==> config.mk <==
export PLATFORM = asap7
export DESIGN_NAME = product_accumulator_flat
export DESIGN_NICKNAME = d
export VERILOG_FILES = /design/src/rtl/product_accumulator_if.sv /design/src/rtl/product_accumulator.sv /design/src/flat_wrapper.sv
export SDC_FILE = /design/constraint.sdc
export NUM_CORES = 1
export LEC_CHECK = 0
export BUFFER_PORTS_ARGS = -buffer_cell BUFx2_ASAP7_75t_R
export CORE_UTILIZATION = 40
export CORNER = TC
export CTS_CLUSTER_DIAMETER = 50
export DETAILED_ROUTE_END_ITERATION = 8
export GPL_TIMING_DRIVEN = 0
export SETUP_SLACK_MARGIN = 50.0
export SLEW_MARGIN = 15
export SYNTH_ARGS = -nofsm -noshare
export SYNTH_HDL_FRONTEND = slang
export SYNTH_SLANG_ARGS = --single-unit
==> constraint.sdc <==
# times in ps, capacitances in fF
create_clock -name clk -period 325 [get_ports clk]
set_input_delay 32.5 -clock clk [delete_from_list [all_inputs] [get_ports clk]]
set_output_delay 32.5 -clock clk [all_outputs]
set_load 1 [all_outputs]
==> src/rtl/product_accumulator_if.sv <==
// Valid/ready bundle between unsigned_multiplier, product_accumulator and its consumer.
// ACC_LAST_EN adds in_last (early group close) and out_len (beats in the closed group).
interface product_accumulator_if #(
  parameter int WIDTH = 8,
  parameter int COUNT = 4
);
  localparam int ACC_W = 2 * WIDTH + $clog2(COUNT);
  localparam int LEN_W = $clog2(COUNT) + 1;

  logic                 in_valid;
  logic                 in_ready;
  logic [2*WIDTH-1:0]   in_product;
  logic                 out_valid;
  logic                 out_ready;
  logic [ACC_W-1:0]     out_sum;
`ifdef ACC_LAST_EN
  logic                 in_last;
  logic [LEN_W-1:0]     out_len;

  modport master (
    output in_valid, in_product, in_last, out_ready,
    input  in_ready, out_valid, out_sum, out_len
  );

  modport slave (
    input  in_valid, in_product, in_last, out_ready,
    output in_ready, out_valid, out_sum, out_len
  );
`else
  modport master (
    output in_valid, in_product, out_ready,
    input  in_ready, out_valid, out_sum
  );

  modport slave (
    input  in_valid, in_product, out_ready,
    output in_ready, out_valid, out_sum
  );
`endif
endinterface

==> src/rtl/product_accumulator.sv <==
// Sums each group of COUNT unsigned products and hands the sum downstream over valid/ready.
// Optional macro ACC_LAST_EN: in_last closes a group early and out_len reports its beat count.
module product_accumulator #(
  parameter int WIDTH = 8,
  parameter int COUNT = 4
) (
  input  logic                 clk,
  input  logic                 rst_n,
  input  logic                 clear,
  product_accumulator_if.slave bus
);
  localparam int ACC_W = 2 * WIDTH + $clog2(COUNT);
  localparam int CNT_W = $clog2(COUNT);
  localparam int LEN_W = CNT_W + 1;

  typedef enum logic [0:0] {
    ACCUM = 1'b0,
    HOLD  = 1'b1
  } state_t;

  state_t           state_r;
  state_t           state_nxt_s;
  logic [ACC_W-1:0] acc_r;
  logic [ACC_W-1:0] acc_nxt_s;
  logic [CNT_W-1:0] cnt_r;
  logic [CNT_W-1:0] cnt_nxt_s;
  logic             in_ready_r;
  logic             in_ready_nxt_s;
  logic             out_valid_r;
  logic             out_valid_nxt_s;
  logic [ACC_W-1:0] out_sum_r;
  logic [ACC_W-1:0] out_sum_nxt_s;
  logic             accept_s;
  logic             close_s;
  logic [ACC_W-1:0] sum_s;
`ifdef ACC_LAST_EN
  logic [LEN_W-1:0] out_len_r;
  logic [LEN_W-1:0] out_len_nxt_s;
`endif

  assign accept_s = bus.in_valid && in_ready_r;
  assign sum_s    = acc_r + ACC_W'(bus.in_product);
`ifdef ACC_LAST_EN
  assign close_s  = (cnt_r == CNT_W'(COUNT - 1)) || bus.in_last;
`else
  assign close_s  = (cnt_r == CNT_W'(COUNT - 1));
`endif

  // FSM state register
  always_ff @(posedge clk or negedge rst_n) begin
    if (!rst_n) begin
      state_r <= ACCUM;
    end else begin
      state_r <= state_nxt_s;
    end
  end

  // Next-state and datapath update; clear outranks everything except rst_n
  always_comb begin
    state_nxt_s     = state_r;
    acc_nxt_s       = acc_r;
    cnt_nxt_s       = cnt_r;
    out_valid_nxt_s = out_valid_r;
    out_sum_nxt_s   = out_sum_r;
`ifdef ACC_LAST_EN
    out_len_nxt_s   = out_len_r;
`endif
    if (clear) begin
      state_nxt_s     = ACCUM;
      acc_nxt_s       = '0;
      cnt_nxt_s       = '0;
      out_valid_nxt_s = 1'b0;
    end else begin
      case (state_r)
        ACCUM: begin
          if (accept_s && close_s) begin
            out_sum_nxt_s   = sum_s;
            out_valid_nxt_s = 1'b1;
            acc_nxt_s       = '0;
            cnt_nxt_s       = '0;
            state_nxt_s     = HOLD;
`ifdef ACC_LAST_EN
            out_len_nxt_s   = LEN_W'(cnt_r) + LEN_W'(1);
`endif
          end else if (accept_s) begin
            acc_nxt_s = sum_s;
            cnt_nxt_s = cnt_r + CNT_W'(1);
          end else begin
            acc_nxt_s = acc_r;
          end
        end
        HOLD: begin
          // in_ready is low here, so upstream data is simply not looked at
          if (bus.out_ready) begin
            out_valid_nxt_s = 1'b0;
            state_nxt_s     = ACCUM;
          end else begin
            state_nxt_s = HOLD;
          end
        end
        default: begin
          state_nxt_s     = ACCUM;
          acc_nxt_s       = '0;
          cnt_nxt_s       = '0;
          out_valid_nxt_s = 1'b0;
        end
      endcase
    end
    in_ready_nxt_s = (state_nxt_s == ACCUM);
  end

  // Datapath and registered handshake outputs
  always_ff @(posedge clk or negedge rst_n) begin
    if (!rst_n) begin
      acc_r       <= '0;
      cnt_r       <= '0;
      in_ready_r  <= 1'b1;
      out_valid_r <= 1'b0;
      out_sum_r   <= '0;
`ifdef ACC_LAST_EN
      out_len_r   <= '0;
`endif
    end else begin
      acc_r       <= acc_nxt_s;
      cnt_r       <= cnt_nxt_s;
      in_ready_r  <= in_ready_nxt_s;
      out_valid_r <= out_valid_nxt_s;
      out_sum_r   <= out_sum_nxt_s;
`ifdef ACC_LAST_EN
      out_len_r   <= out_len_nxt_s;
`endif
    end
  end

  assign bus.in_ready  = in_ready_r;
  assign bus.out_valid = out_valid_r;
  assign bus.out_sum   = out_sum_r;
`ifdef ACC_LAST_EN
  assign bus.out_len   = out_len_r;
`endif
endmodule
==> src/flat_wrapper.sv <==
// flat-port wrapper written by rule: the top's interface ports become plain ports
module product_accumulator_flat 
#(
  parameter int WIDTH = 8,
  parameter int COUNT = 4
)
  (clk, rst_n, clear, bus_in_valid, bus_in_product, bus_out_ready, bus_in_ready, bus_out_valid, bus_out_sum);
  product_accumulator_if #(.WIDTH(WIDTH), .COUNT(COUNT)) bus_i ();
  input  logic clk;
  input  logic rst_n;
  input  logic clear;
  input wire logic [$bits(bus_i.in_valid)-1:0] bus_in_valid;
  input wire logic [$bits(bus_i.in_product)-1:0] bus_in_product;
  input wire logic [$bits(bus_i.out_ready)-1:0] bus_out_ready;
  output wire logic [$bits(bus_i.in_ready)-1:0] bus_in_ready;
  output wire logic [$bits(bus_i.out_valid)-1:0] bus_out_valid;
  output wire logic [$bits(bus_i.out_sum)-1:0] bus_out_sum;
  assign bus_i.in_valid = bus_in_valid;
  assign bus_i.in_product = bus_in_product;
  assign bus_i.out_ready = bus_out_ready;
  assign bus_in_ready = bus_i.in_ready;
  assign bus_out_valid = bus_i.out_valid;
  assign bus_out_sum = bus_i.out_sum;
  product_accumulator #(.WIDTH(WIDTH), .COUNT(COUNT)) u_core (.clk(clk), .rst_n(rst_n), .clear(clear), .bus(bus_i));
endmodule
Word level (Yosys, flattened, before mapping) --
Index checks and enable logic that the tools add are counted.
Word-level totals: word-level logic and storage cells 37, register bits after elaboration 41, input port bits 21, output and inout port bits 20
Cells by class: eq/ne operators 4, add/subtract/negate cells 2, bitwise logic cells 3, reduce and logical (&&, ||, !) cells 6, mux-type cells 16
Operators with widths (number):
- $mux W18 | 4
- $add A18 B16 Y18 | 1
- $mux W2 | 4
- $mux W1 | 6
- $pmux W1 S2 | 2
- $reduce_and A2 Y1 | 2
- $ne A3 B2 Y1 const B | 1
- $ne A3 B3 Y1 const B | 1
- $not A1 Y1 | 3
- $reduce_and A3 Y1 | 1
- $reduce_bool A3 Y1 | 1
- $add A2 B1 Y2 const B | 1
- $eq A2 B2 Y1 const B | 1
- $logic_and A1 B1 Y1 | 2
- $ne A2 B2 Y1 const B | 1

Logic depth before layout (Yosys ltp) --
Gate-level depths: netlist of the first run.
depth in word-level cells 6, mapped depth 10

Worst setup path after synthesis of the first run --
Ideal clock, no wire load.
path kind register to register, from reg u_core.acc_r[0], to reg u_core.out_sum_r[16] (netlist: u_core.bus.out_sum[16]), setup slack -32.6 ps, cell stages (with the launch flop) 11, data required time 306.2 ps, library setup time 18.8 ps, clock period less this slack 357.6 ps, arrival 338.8 ps, cell sequence DFFASRHQNx1 > INVx1 > AND2x2 > FAx1 > INVx1 > OA211x2 > OA31x2 > OA211x2 > OR3x2 > XNOR2x1 > OA21x2
Between the ends: word-level cells in the longest chain between the ends 1
RTL lines:
- from (decl) | line product_accumulator.sv:23 | logic [ACC_W-1:0] acc_r;
- from (signal assigned) | line product_accumulator.sv:124 | acc_r <= acc_nxt_s;
- $add A18 B16 Y18 | line product_accumulator.sv:42 | assign sum_s = acc_r + ACC_W'(bus.in_product);
- to (signal assigned) | line product_accumulator.sv:128 | out_sum_r <= out_sum_nxt_s;
- to (decl) | line product_accumulator.sv:31 | logic [ACC_W-1:0] out_sum_r;
Every way passes these cells. A chain may end at the register's enable or synchronous reset.

Worst setup path in the final report of the first run --
from reg u_core.acc_r[0], to reg u_core.out_sum_r[12] (netlist: u_core.bus.out_sum[12])
Same word-level chain as after synthesis.

==> impl_metrics.py, run 1 <==
metrics = {
    "final_layout": {
        "fin_cells": 529,
        "syn_to_final_growth_pct": 20.6,
        "n_antenna_cell": 0,
        "drive_gt1_share_pct": 40.6,
        "design_area_um2": 56.3,
        "layout.nets": 472,
        "fill_cells": 637,
    },
    "yosys": {
        "ys_seq_elements": 41,
        "synth_most_common_cell": "INVx1",
        "synth_common_cells": "44 x INVx1, 41 x DFFASRHQNx1, 34 x AND2x2",
        "ys_async_sr_fraction_pct": 100,
        "syn-cell-area_um2": 46.7,
        "synth_flop_cell": "DFFASRHQNx1",
        "yosysTopAreaCellShare_pct": 33.3,
        "avgSynthCellArea_um2": 0.135,
        "syn_inst": 346,
        "seq_area_frac_synth_pct": 33.3,
        "ys_types": 43,
        "yosys.area.top_type": "DFFASRHQNx1",
        "synth_area_leaders": "DFFASRHQNx1 33%, XNOR2x2 7.9%, AND2x2 6.4%",
        "yosysWarnings": 1,
    },
    "sta": {
        "setup_slack_ps": -25.8,
        "whs_ps": 3.73,
        "fmax_mhz": 2850,
        "period_share_pct": 108,
        "finClkSkew_ps": 4.29,
        "setup_viol": 14,
        "tightest_slew_ps": 193,
        "slew_violations": 0,
        "final-hold-violation-count": 0,
        "rsz0062_at_grt": "yes",
        "relSlewSlack_pct": 39.6,
        "finalCriticalPeriod_ps": 351,
    },
    "cts": {
        "cts_buffers": 5,
        "cts.clk_slew.worst_paths_ps": 28,
        "clock_path_buffers": 2,
        "cts_htree_levels": 2,
        "insertion_delay_ps": 59,
        "numClockSinks": 41,
        "clock-root-buffer": "BUFx4",
        "cts_tree": "done",
    },
    "die": {
        "start_util_pct": 41.2,
        "die_h_um": 12.8,
        "rows": 39,
        "io_pins": 41,
        "core_um2": 113,
        "dieArea_um2": 164,
        "fp.dieW_um": 12.8,
    },
    "global_route": {
        "grt_start_max_net_pins": 42,
        "grt_pass1_vias": 3248,
        "grt_pass1_wl_um": 1580,
        "overflow": 0,
        "grt_usage_pct": 7.50,
    },
    "setup_path": {
        "critPathMaxFanout": 3,
        "crit_slowest_cell": "DFFASRHQNx1",
        "start_kind": "register",
        "required_ps": 379,
        "r2r-start": "u_core.acc_r[0]",
        "cp-end-kind": "register",
        "cp.arrival_ps": 405,
        "cp_common_cell": "INVx1",
        "slowest_delay_ps": 65,
        "crit_chain": "INVx1 > AND2x2 > FAx1 > INVx1 > OA211x2 > OA31x2 > BUFx3 > OAI21x1 > AND3x4 > XNOR2x2 > AO21x1",
        "cp-startpoint": "u_core.acc_r[0]",
        "path_class": "register to register",
    },
    "power": {
        "p_total_mw": 0.523,
        "ir_drop_uv": 3540,
        "leakage_nw": 42.6,
        "powerDensity_nw_per_um2": 9290,
    },
    "drt": {
        "drt_first_pass_iters": 3,
        "vias_per_cell": 6.71,
        "drc": 0,
        "ant_nets": 0,
        "drtIter0Drc": 71,
        "via_count": 3550,
        "routed_wl_um": 998,
        "avgRoutedWirePerCell_um": 1.89,
    },
    "place": {
        "port_buffers": 40,
        "placed_cells": 504,
        "gp_congestion": 0.568,
        "dp_hpwl_um": 761,
        "placed_area_um2": 53.8,
        "place_ws_ps": -46.0,
    },
    "flow_run": {
        "cap_violations": 0,
    },
    "worst_hold_path": {
        "hp-class": "input port to async pin",
    },
    "run_status": {
        "violations": "negative setup slack",
        "outcome": "finished, violations left",
    },
}
[critical path: cells and delay by family, from the launching register on]
family | cells | cell delay (ps)
xor+xnor | 1 | 36
simple gates | 2 | 55
flops | 1 | 65
fa+ha+maj | 1 | 26
compound gates | 4 | 106
buf+inv | 3 | 55
[through the flow]
stage | TNS [ps] | utilization [%]
3_3_place_gp | -298 | 47.6
6_report | -202 | 49.8
5_1_grt | -387 | 49.8
4_1_cts | -200 | 49.3
2_1_floorplan | -120 | -
3_5_place_dp | -306 | 47.6
[cell type report]
class / instances / area (um^2) / area share (%)
inverters: 46 / 2.08 / 3.70
flip-flops and latches: 41 / 15.5 / 27.6
clock buffers: 5 / 0.510 / 0.906
tie cells: 41 / 1.79 / 3.18
well taps: 78 / 2.27 / 4.04
plain buffers: 11 / 0.991 / 1.76
multi-input cells: 247 / 28.4 / 50.4
clock inverters: 3 / 0.262 / 0.466
repair buffers: 57 / 4.45 / 7.90
[metal layers]
| layer | global-route usage (%) | wire, um | vias to the layer above |
|---|---|---|---|
| M1 | - | - | 1347 |
| M2 | 17.8 | 418 | 2003 |
| M3 | 15.1 | 485 | 170 |
| M4 | 1.68 | 65 | 30 |
| M5 | 1.98 | 29 | 0 |
| M6 | 0 | 0 | 0 |
| M7 | 0 | 0 | - |
[path summary, 6_finish.rpt]
kind	to	slack [ps]	cells after the start
worst max-delay path	u_core.bus.out_sum[12]	-26	11
worst min-delay path	u_core.acc_r[4]	4	1
worst max register to register	u_core.bus.out_sum[12]	-26	11
worst min register to register	u_core.acc_r[17]	66	1
max in group asynchronous	u_core.bus.in_ready	234	1
min in group clk	u_core.acc_r[0]	6	3
[cells by family (layout without fill, tap and decap cells)]
kind of cell	count (synthesis)	count (layout)	share of synthesized area, %
other	1	41	0.0937
DFF	41	41	33.3
buffers and inverters	57	122	6.31
xor gates and xnor gates	34	34	11.9
AOI/OAI and AO/OA	88	88	22.4
adders and majority gates	2	2	0.719
and+or+nand+nor	123	123	25.3
[where the power goes]
part           total, mW  leakage [nW]  switching, mW  internal (mW)
combinational      0.269          35.3          0.128          0.141
clock             0.0902         0.904         0.0574         0.0328
sequential         0.164          6.36         0.0156          0.148
total              0.523          42.6          0.201          0.322
[state kept, by name (all words and copies together), names as in the netlist]
| signal | cells |
|---|---|
| u_core.acc_r | 18 |
| u_core.bus.out_sum | 18 |
| u_core.cnt_r | 2 |
| u_core.bus.in_ready | 1 |
| u_core.bus.out_valid | 1 |
| u_core.state_r | 1 |
[layout by cell type (no fill, tap or decap), drive strengths merged, types with 2 or more instances in the layout]
cell,instances
AO31,2
AO22,8
OA21,7
TIEHI,41
OA31,3
XNOR2,29
NAND3,3
AND2,35
AO21,30
AND3,29
XOR2,5
DFFASRHQN,41
AOI21,4
NOR2,6
AO221,3
OR2,10
OR3,17
AND4,4
AO32,9
OA211,5
BUF,73
OAI21,11
INV,49
NOR3,8
NAND2,9
[repair_timing]
item	4_1_cts	5_1_grt
endpoints found under the hold margin	1	0
hold buffers	1	0
gates resized for setup	6	3
pin swaps	9	9
setup buffers	11	5
endpoints found under the setup margin	36	33
Power figures use the tool's default switching activity.
==> inputs of run 2 (changes only) <==
Settings changed: BUFFER_PORTS_ARGS -buffer_cell BUFx2_ASAP7_75t_R to -buffer_cell BUFx3_ASAP7_75t_R.
Clock period 325 ps to 430 ps, I/O delays scaled along.
==> run 2 against run 1 <==
Compared with the run above:
- the flow finishes with violations (negative hold slack)
- combinational power down 25%
- cell count down 2.8%
- die area stayed put
- setup slack better by 88 ps
- sequential share of layout area grew 0.47 points
- via count is 3.5% lower
- worst hold slack worse by 4.9 ps
- critical path type unchanged
==> impl_metrics.py, run 2 (same netlist as run 1, synthesis figures left out) <==
metrics = {
    "setup_path": {
        "r2r-start": "u_core.acc_r[0]",
        "cp-end-kind": "register",
        "critPathMaxFanout": 4,
        "r2r-end": "u_core.acc_r[16]",
        "endpoint": "u_core.acc_r[16]",
        "r2r_setup_slack_ps": 63,
        "start_kind": "register",
        "cp-startpoint": "u_core.acc_r[0]",
        "slowest_delay_ps": 64,
        "r2r_cells": 10,
        "required_ps": 471,
        "crit_chain": "INVx1 > AND2x2 > FAx1 > INVx1 > OA211x2 > OA31x2 > OA211x2 > OR3x2 > OAI21x1 > AO21x1",
        "cp.arrival_ps": 408,
        "path_class": "register to register",
        "crit_slowest_cell": "DFFASRHQNx1",
    },
    "sta": {
        "tightest_slew_ps": 135,
        "relSlewSlack_pct": 57.8,
        "finalCriticalPeriod_ps": 367,
        "fmax_mhz": 2720,
        "setup_slack_ps": 62.6,
        "rsz0062_at_grt": "no",
        "slew_violations": 0,
        "setup_viol": 0,
        "whs_ps": -1.20,
        "period_share_pct": 85.4,
        "final-hold-violation-count": 3,
        "finClkSkew_ps": 3.64,
        "finalSetupTns_ps": 0,
    },
    "final_layout": {
        "n_antenna_cell": 0,
        "fill_cells": 626,
        "final_cell_mix": "44 x INVx1, 42 x BUFx3, 41 x DFFASRHQNx1, 41 x TIEHIx1, 34 x AND2x2",
        "design_area_um2": 55.4,
        "final_common_cell": "INVx1",
        "syn_to_final_growth_pct": 18.6,
        "drive_gt1_share_pct": 37.2,
        "layout.nets": 457,
        "fin_util_pct": 48.9,
    },
    "drt": {
        "vias_per_cell": 6.67,
        "drtIter0Drc": 65,
        "ant_nets": 0,
        "drc": 0,
        "avgRoutedWirePerCell_um": 1.93,
        "drt_first_pass_iters": 4,
        "via_count": 3426,
        "routed_wl_um": 992,
    },
    "cts": {
        "clock_path_buffers": 2,
        "clock-root-buffer": "BUFx4",
        "numClockSinks": 41,
        "cts_htree_levels": 2,
        "cts.hold.buffers_added": 0,
        "cts.clk_slew.worst_paths_ps": 26,
        "cts_tree": "done",
        "insertion_delay_ps": 58,
        "cts_buffers": 5,
    },
    "place": {
        "place_ws_ps": 54.3,
        "placed_area_um2": 54.2,
        "dp_hpwl_um": 761,
        "port_buffers": 40,
        "gp_congestion": 0.570,
    },
    "run_status": {
        "violations": "negative hold slack",
        "outcome": "finished, violations left",
    },
    "power": {
        "power_frac_clock_pct": 20.1,
        "leakage_nw": 41.5,
        "internal-power_mw": 0.260,
        "ir_drop_uv": 3330,
        "combPwrFrac_pct": 49.5,
        "seqPwrFrac_pct": 30.4,
        "switching_share_pct": 36.1,
        "powerDensity_nw_per_um2": 7360,
        "switchingPower_mw": 0.147,
    },
    "die": {
        "start_util_pct": 41.2,
        "io_pins": 41,
        "core_um2": 113,
        "dieArea_um2": 164,
        "rows": 39,
        "fp.dieW_um": 12.8,
        "die_h_um": 12.8,
    },
    "global_route": {
        "overflow": 0,
        "grt_pass1_vias": 3232,
        "grt_usage_pct": 7.50,
        "grt_busiest_layer": "M2",
        "use_m4_pct": 1.85,
        "grt_start_max_net_pins": 42,
        "gr-usage-m3_pct": 14.5,
        "grt_pass1_wl_um": 1580,
        "grt_util_m2_pct": 18.1,
    },
    "worst_hold_path": {
        "hp-class": "input port to async pin",
    },
    "flow_run": {
        "cap_violations": 0,
    },
}
==> run 2: power by group through the flow <==
| stage | registers, mW | clock network (mW) | logic (mW) |
|---|---|---|---|
| floorplan | 0.126 | 0 | 0.154 |
| global route | 0.125 | 0.0872 | 0.212 |
| detailed placement | 0.127 | 0 | 0.201 |
| global placement | 0.127 | 0 | 0.200 |
| CTS | 0.124 | 0.0840 | 0.202 |
| finish | 0.124 | 0.0819 | 0.202 |
==> run 2: through the flow <==
stage	std cells	total power, mW
after global placement	504	0.326
after CTS	512	0.410
after floorplan	386	0.280
after detailed placement	504	0.328
after global routing	514	0.424
final	514	0.408
==> run 2: how the worst min path moves through the flow <==
stage / to / slack [ps] / cells past startpoint
after floorplan: u_core.bus.in_ready / 16 / 0
after global placement: u_core.acc_r[17] / 66 / 1
after detailed placement: u_core.acc_r[17] / 67 / 1
after CTS: u_core.acc_r[3] / 0.9 / 1
after global routing: u_core.acc_r[4] / 0.03 / 1
final: u_core.acc_r[3] / -1 / 1
==> run 2: layout make-up <==
class                           instances  area (um^2)  share of cell area [%]
Multi-Input combinational cell        247         28.1                    50.8
Sequential cell                        41         15.5                    28.1
Timing Repair Buffer                   42         3.67                    6.64
Tap cell                               78         2.27                    4.11
Inverter                               46         2.07                    3.74
Tie cell                               41         1.79                    3.24
Clock buffer                            7        0.919                    1.66
Buffer                                 11        0.875                    1.58
Clock inverter                          1       0.0875                   0.158
==> run 2: repair_timing <==
| item | in CTS | in global routing |
|---|---|---|
| gates resized for setup | 0 | 0 |
| setup buffers | 0 | 2 |
| endpoints found under the setup margin | 0 | 3 |
==> run 2: worst max-delay path: cells and delay by family, from the launching register on <==
family | cells | cell delay, ps
flops | 1 | 64
compound gates | 5 | 154
simple gates | 2 | 69
fa+ha+maj | 1 | 27
buf+inv | 2 | 36
==> run 2: per-layer routing <==
metal	share of wire, %	wire [um]	vias up
M1	-	-	1317
M7	0	0	-
M4	7.7	76	34
M6	0	0	0
M5	3.1	31	0
M2	42	415	1926
M3	47	468	149
==> inputs of run 3 (changes only) <==
Settings changed: BUFFER_PORTS_ARGS -buffer_cell BUFx3_ASAP7_75t_R to not set, DONT_BUFFER_PORTS set to 1.
==> run 3 against run 2 <==
Compared with the run above:
- the run now ends clean
- wire length rose by 1.1%
- cell area fell by 5.7%
- worst hold slack improved by 6.5 ps
- critical path depth did not move
- sequential share of layout area rose by 1.7 points
- non-clock buffer count fell by 36
- combinational power fell by 13%
- global-route usage rose by 0.12 points
- sequential power barely moved
- critical path type unchanged
==> impl_metrics.py, run 3 (same netlist as run 1, synthesis figures left out) <==
metrics = {
    "sta": {
        "finClkSkew_ps": 4.51,
        "setup_viol": 0,
        "period_share_pct": 85.8,
        "finalSetupTns_ps": 0,
        "tightest_slew_ps": 190,
        "final-hold-violation-count": 0,
        "relSlewSlack_pct": 40.8,
        "fmax_mhz": 2710,
        "rsz0062_at_grt": "no",
        "slew_violations": 0,
        "finalCriticalPeriod_ps": 369,
    },
    "global_route": {
        "grt_pass1_wl_um": 1590,
        "grt_usage_pct": 7.62,
        "grt_pass1_vias": 3124,
        "overflow": 0,
        "grt_start_max_net_pins": 42,
    },
    "drt": {
        "via_count": 3319,
        "wl_m4_um": 92,
        "route.top_layer_used": "M5",
        "avgRoutedWirePerCell_um": 2.10,
        "m2_length_um": 392,
        "ant_nets": 0,
        "vias_per_cell": 6.94,
        "routed_wl_um": 1000,
        "drc": 0,
        "drtIter0Drc": 109,
        "drt_first_pass_iters": 4,
        "routed-wl-m3_um": 480,
    },
    "cts": {
        "cts_buffers": 5,
        "clock_path_buffers": 2,
        "cts.clk_slew.worst_paths_ps": 30,
        "numClockSinks": 41,
        "cts_htree_levels": 2,
        "cts_tree": "done",
        "clock-root-buffer": "BUFx4",
        "insertion_delay_ps": 59,
    },
    "die": {
        "fp.dieW_um": 12.8,
        "start_util_pct": 41.2,
        "core_um2": 113,
        "dieArea_um2": 164,
        "rows": 39,
        "io_pins": 41,
        "die_h_um": 12.8,
    },
    "power": {
        "internal-power_mw": 0.225,
        "switchingPower_mw": 0.145,
        "seqPwrFrac_pct": 33.5,
        "combPwrFrac_pct": 47.4,
        "leakage_nw": 36.4,
        "power_frac_clock_pct": 19.1,
        "ir_drop_uv": 2840,
        "switching_share_pct": 39.2,
        "powerDensity_nw_per_um2": 7090,
    },
    "final_layout": {
        "fin_util_pct": 46.1,
        "drive_gt1_share_pct": 31.8,
        "final_cell_mix": "43 x INVx1, 41 x DFFASRHQNx1, 41 x TIEHIx1",
        "final_common_cell": "INVx1",
        "layout.nets": 421,
        "multiInputGateArea_um2": 28.1,
        "syn_to_final_growth_pct": 11.8,
        "fin_cells": 478,
        "n_antenna_cell": 0,
        "fill_cells": 619,
        "regArea_um2": 15.5,
    },
    "setup_path": {
        "cp-startpoint": "u_core.acc_r[0]",
        "r2r_cells": 10,
        "cp.arrival_ps": 411,
        "r2r_setup_slack_ps": 61,
        "critPathMaxFanout": 4,
        "r2r-end": "u_core.acc_r[16]",
        "start_kind": "register",
        "r2r-start": "u_core.acc_r[0]",
        "path_class": "register to register",
        "cp-end-kind": "register",
        "required_ps": 472,
    },
    "place": {
        "dp_hpwl_um": 768,
        "placed_cells": 464,
        "gp_congestion": 0.575,
        "port_buffers": 0,
    },
    "worst_hold_path": {
        "min_to": "u_core.acc_r[1]",
        "hp-class": "input port to register",
        "min-delay-start": "bus_in_product[1]",
        "hold-path-cell-count": 2,
    },
    "run_status": {
        "outcome": "complete, no violations",
    },
    "flow_run": {
        "cap_violations": 0,
    },
}
-- run 3: cell types whose count changed in the layout (fill, tap and decap cells not counted), sizes merged --
cell | previous run | this run
BUF | 60 | 22
CKINVDC | 0 | 1
INV | 47 | 48
-- run 3: area by class of cell --
| cell class | count | area share (%) |
|---|---|---|
| Multi-Input combinational cell | 247 | 53.9 |
| Sequential cell | 41 | 29.8 |
| Tap cell | 78 | 4.36 |
| Inverter | 46 | 3.99 |
| Tie cell | 41 | 3.44 |
| Buffer | 11 | 1.68 |
| Clock buffer | 5 | 0.978 |
| Clock inverter | 3 | 0.978 |
| Timing Repair Buffer | 6 | 0.894 |
-- run 3: timing repair --
item / 4_1_cts / 5_1_grt
gates cloned: 0 / 0
resized for setup: 0 / 1
setup endpoints to repair: 1 / 2
hold endpoints to repair: 43 / 0
hold buffers: 4 / 0
pin swaps: 0 / 2
setup buffers: 1 / 1
-- run 3: per-layer routing --
metal	global-route usage, %	up-vias
M6	0	0
M4	2.70	30
M2	17.0	1873
M5	2.13	0
M3	15.4	172
M7	0	-
M1	-	1244
-- run 3: through the flow --
step	instance area [um^2]	setup WS [ps]	hold slack, ps	power, mW
global placement	50.7	58.2	23.0	0.297
floorplan	48.4	72.4	16.3	0.280
global route	52.2	51.7	4.11	0.385
detailed placement	50.7	53.3	22.9	0.299
finish	52.2	60.9	5.29	0.370
CTS	52.1	57.4	3.90	0.371
-- run 3: power by group through the flow --
stage | clock network [mW] | logic [mW] | registers, mW
floorplan | 0 | 0.154 | 0.126
global placement | 0 | 0.170 | 0.127
detailed placement | 0 | 0.171 | 0.127
CTS | 0.0718 | 0.175 | 0.124
global route | 0.0745 | 0.185 | 0.125
finish | 0.0707 | 0.175 | 0.124
-- run 3: worst max path at each step --
stage / end
global route: u_core.acc_r[16]
floorplan: u_core.bus.out_sum[16]
global placement: u_core.acc_r[16]
CTS: u_core.acc_r[16]
detailed placement: u_core.acc_r[16]
finish: u_core.acc_r[16]
-- run 3: critical path, stage by stage, from the launching register on --
cell         delay, ps
DFFASRHQNx1         68
INVx2               14
AND2x2              25
FAx1                28
INVx1               18
OA211x2             46
OA31x2              34
OA211x2             36
OR3x2               42
OAI21x1             16
AO21x1              22
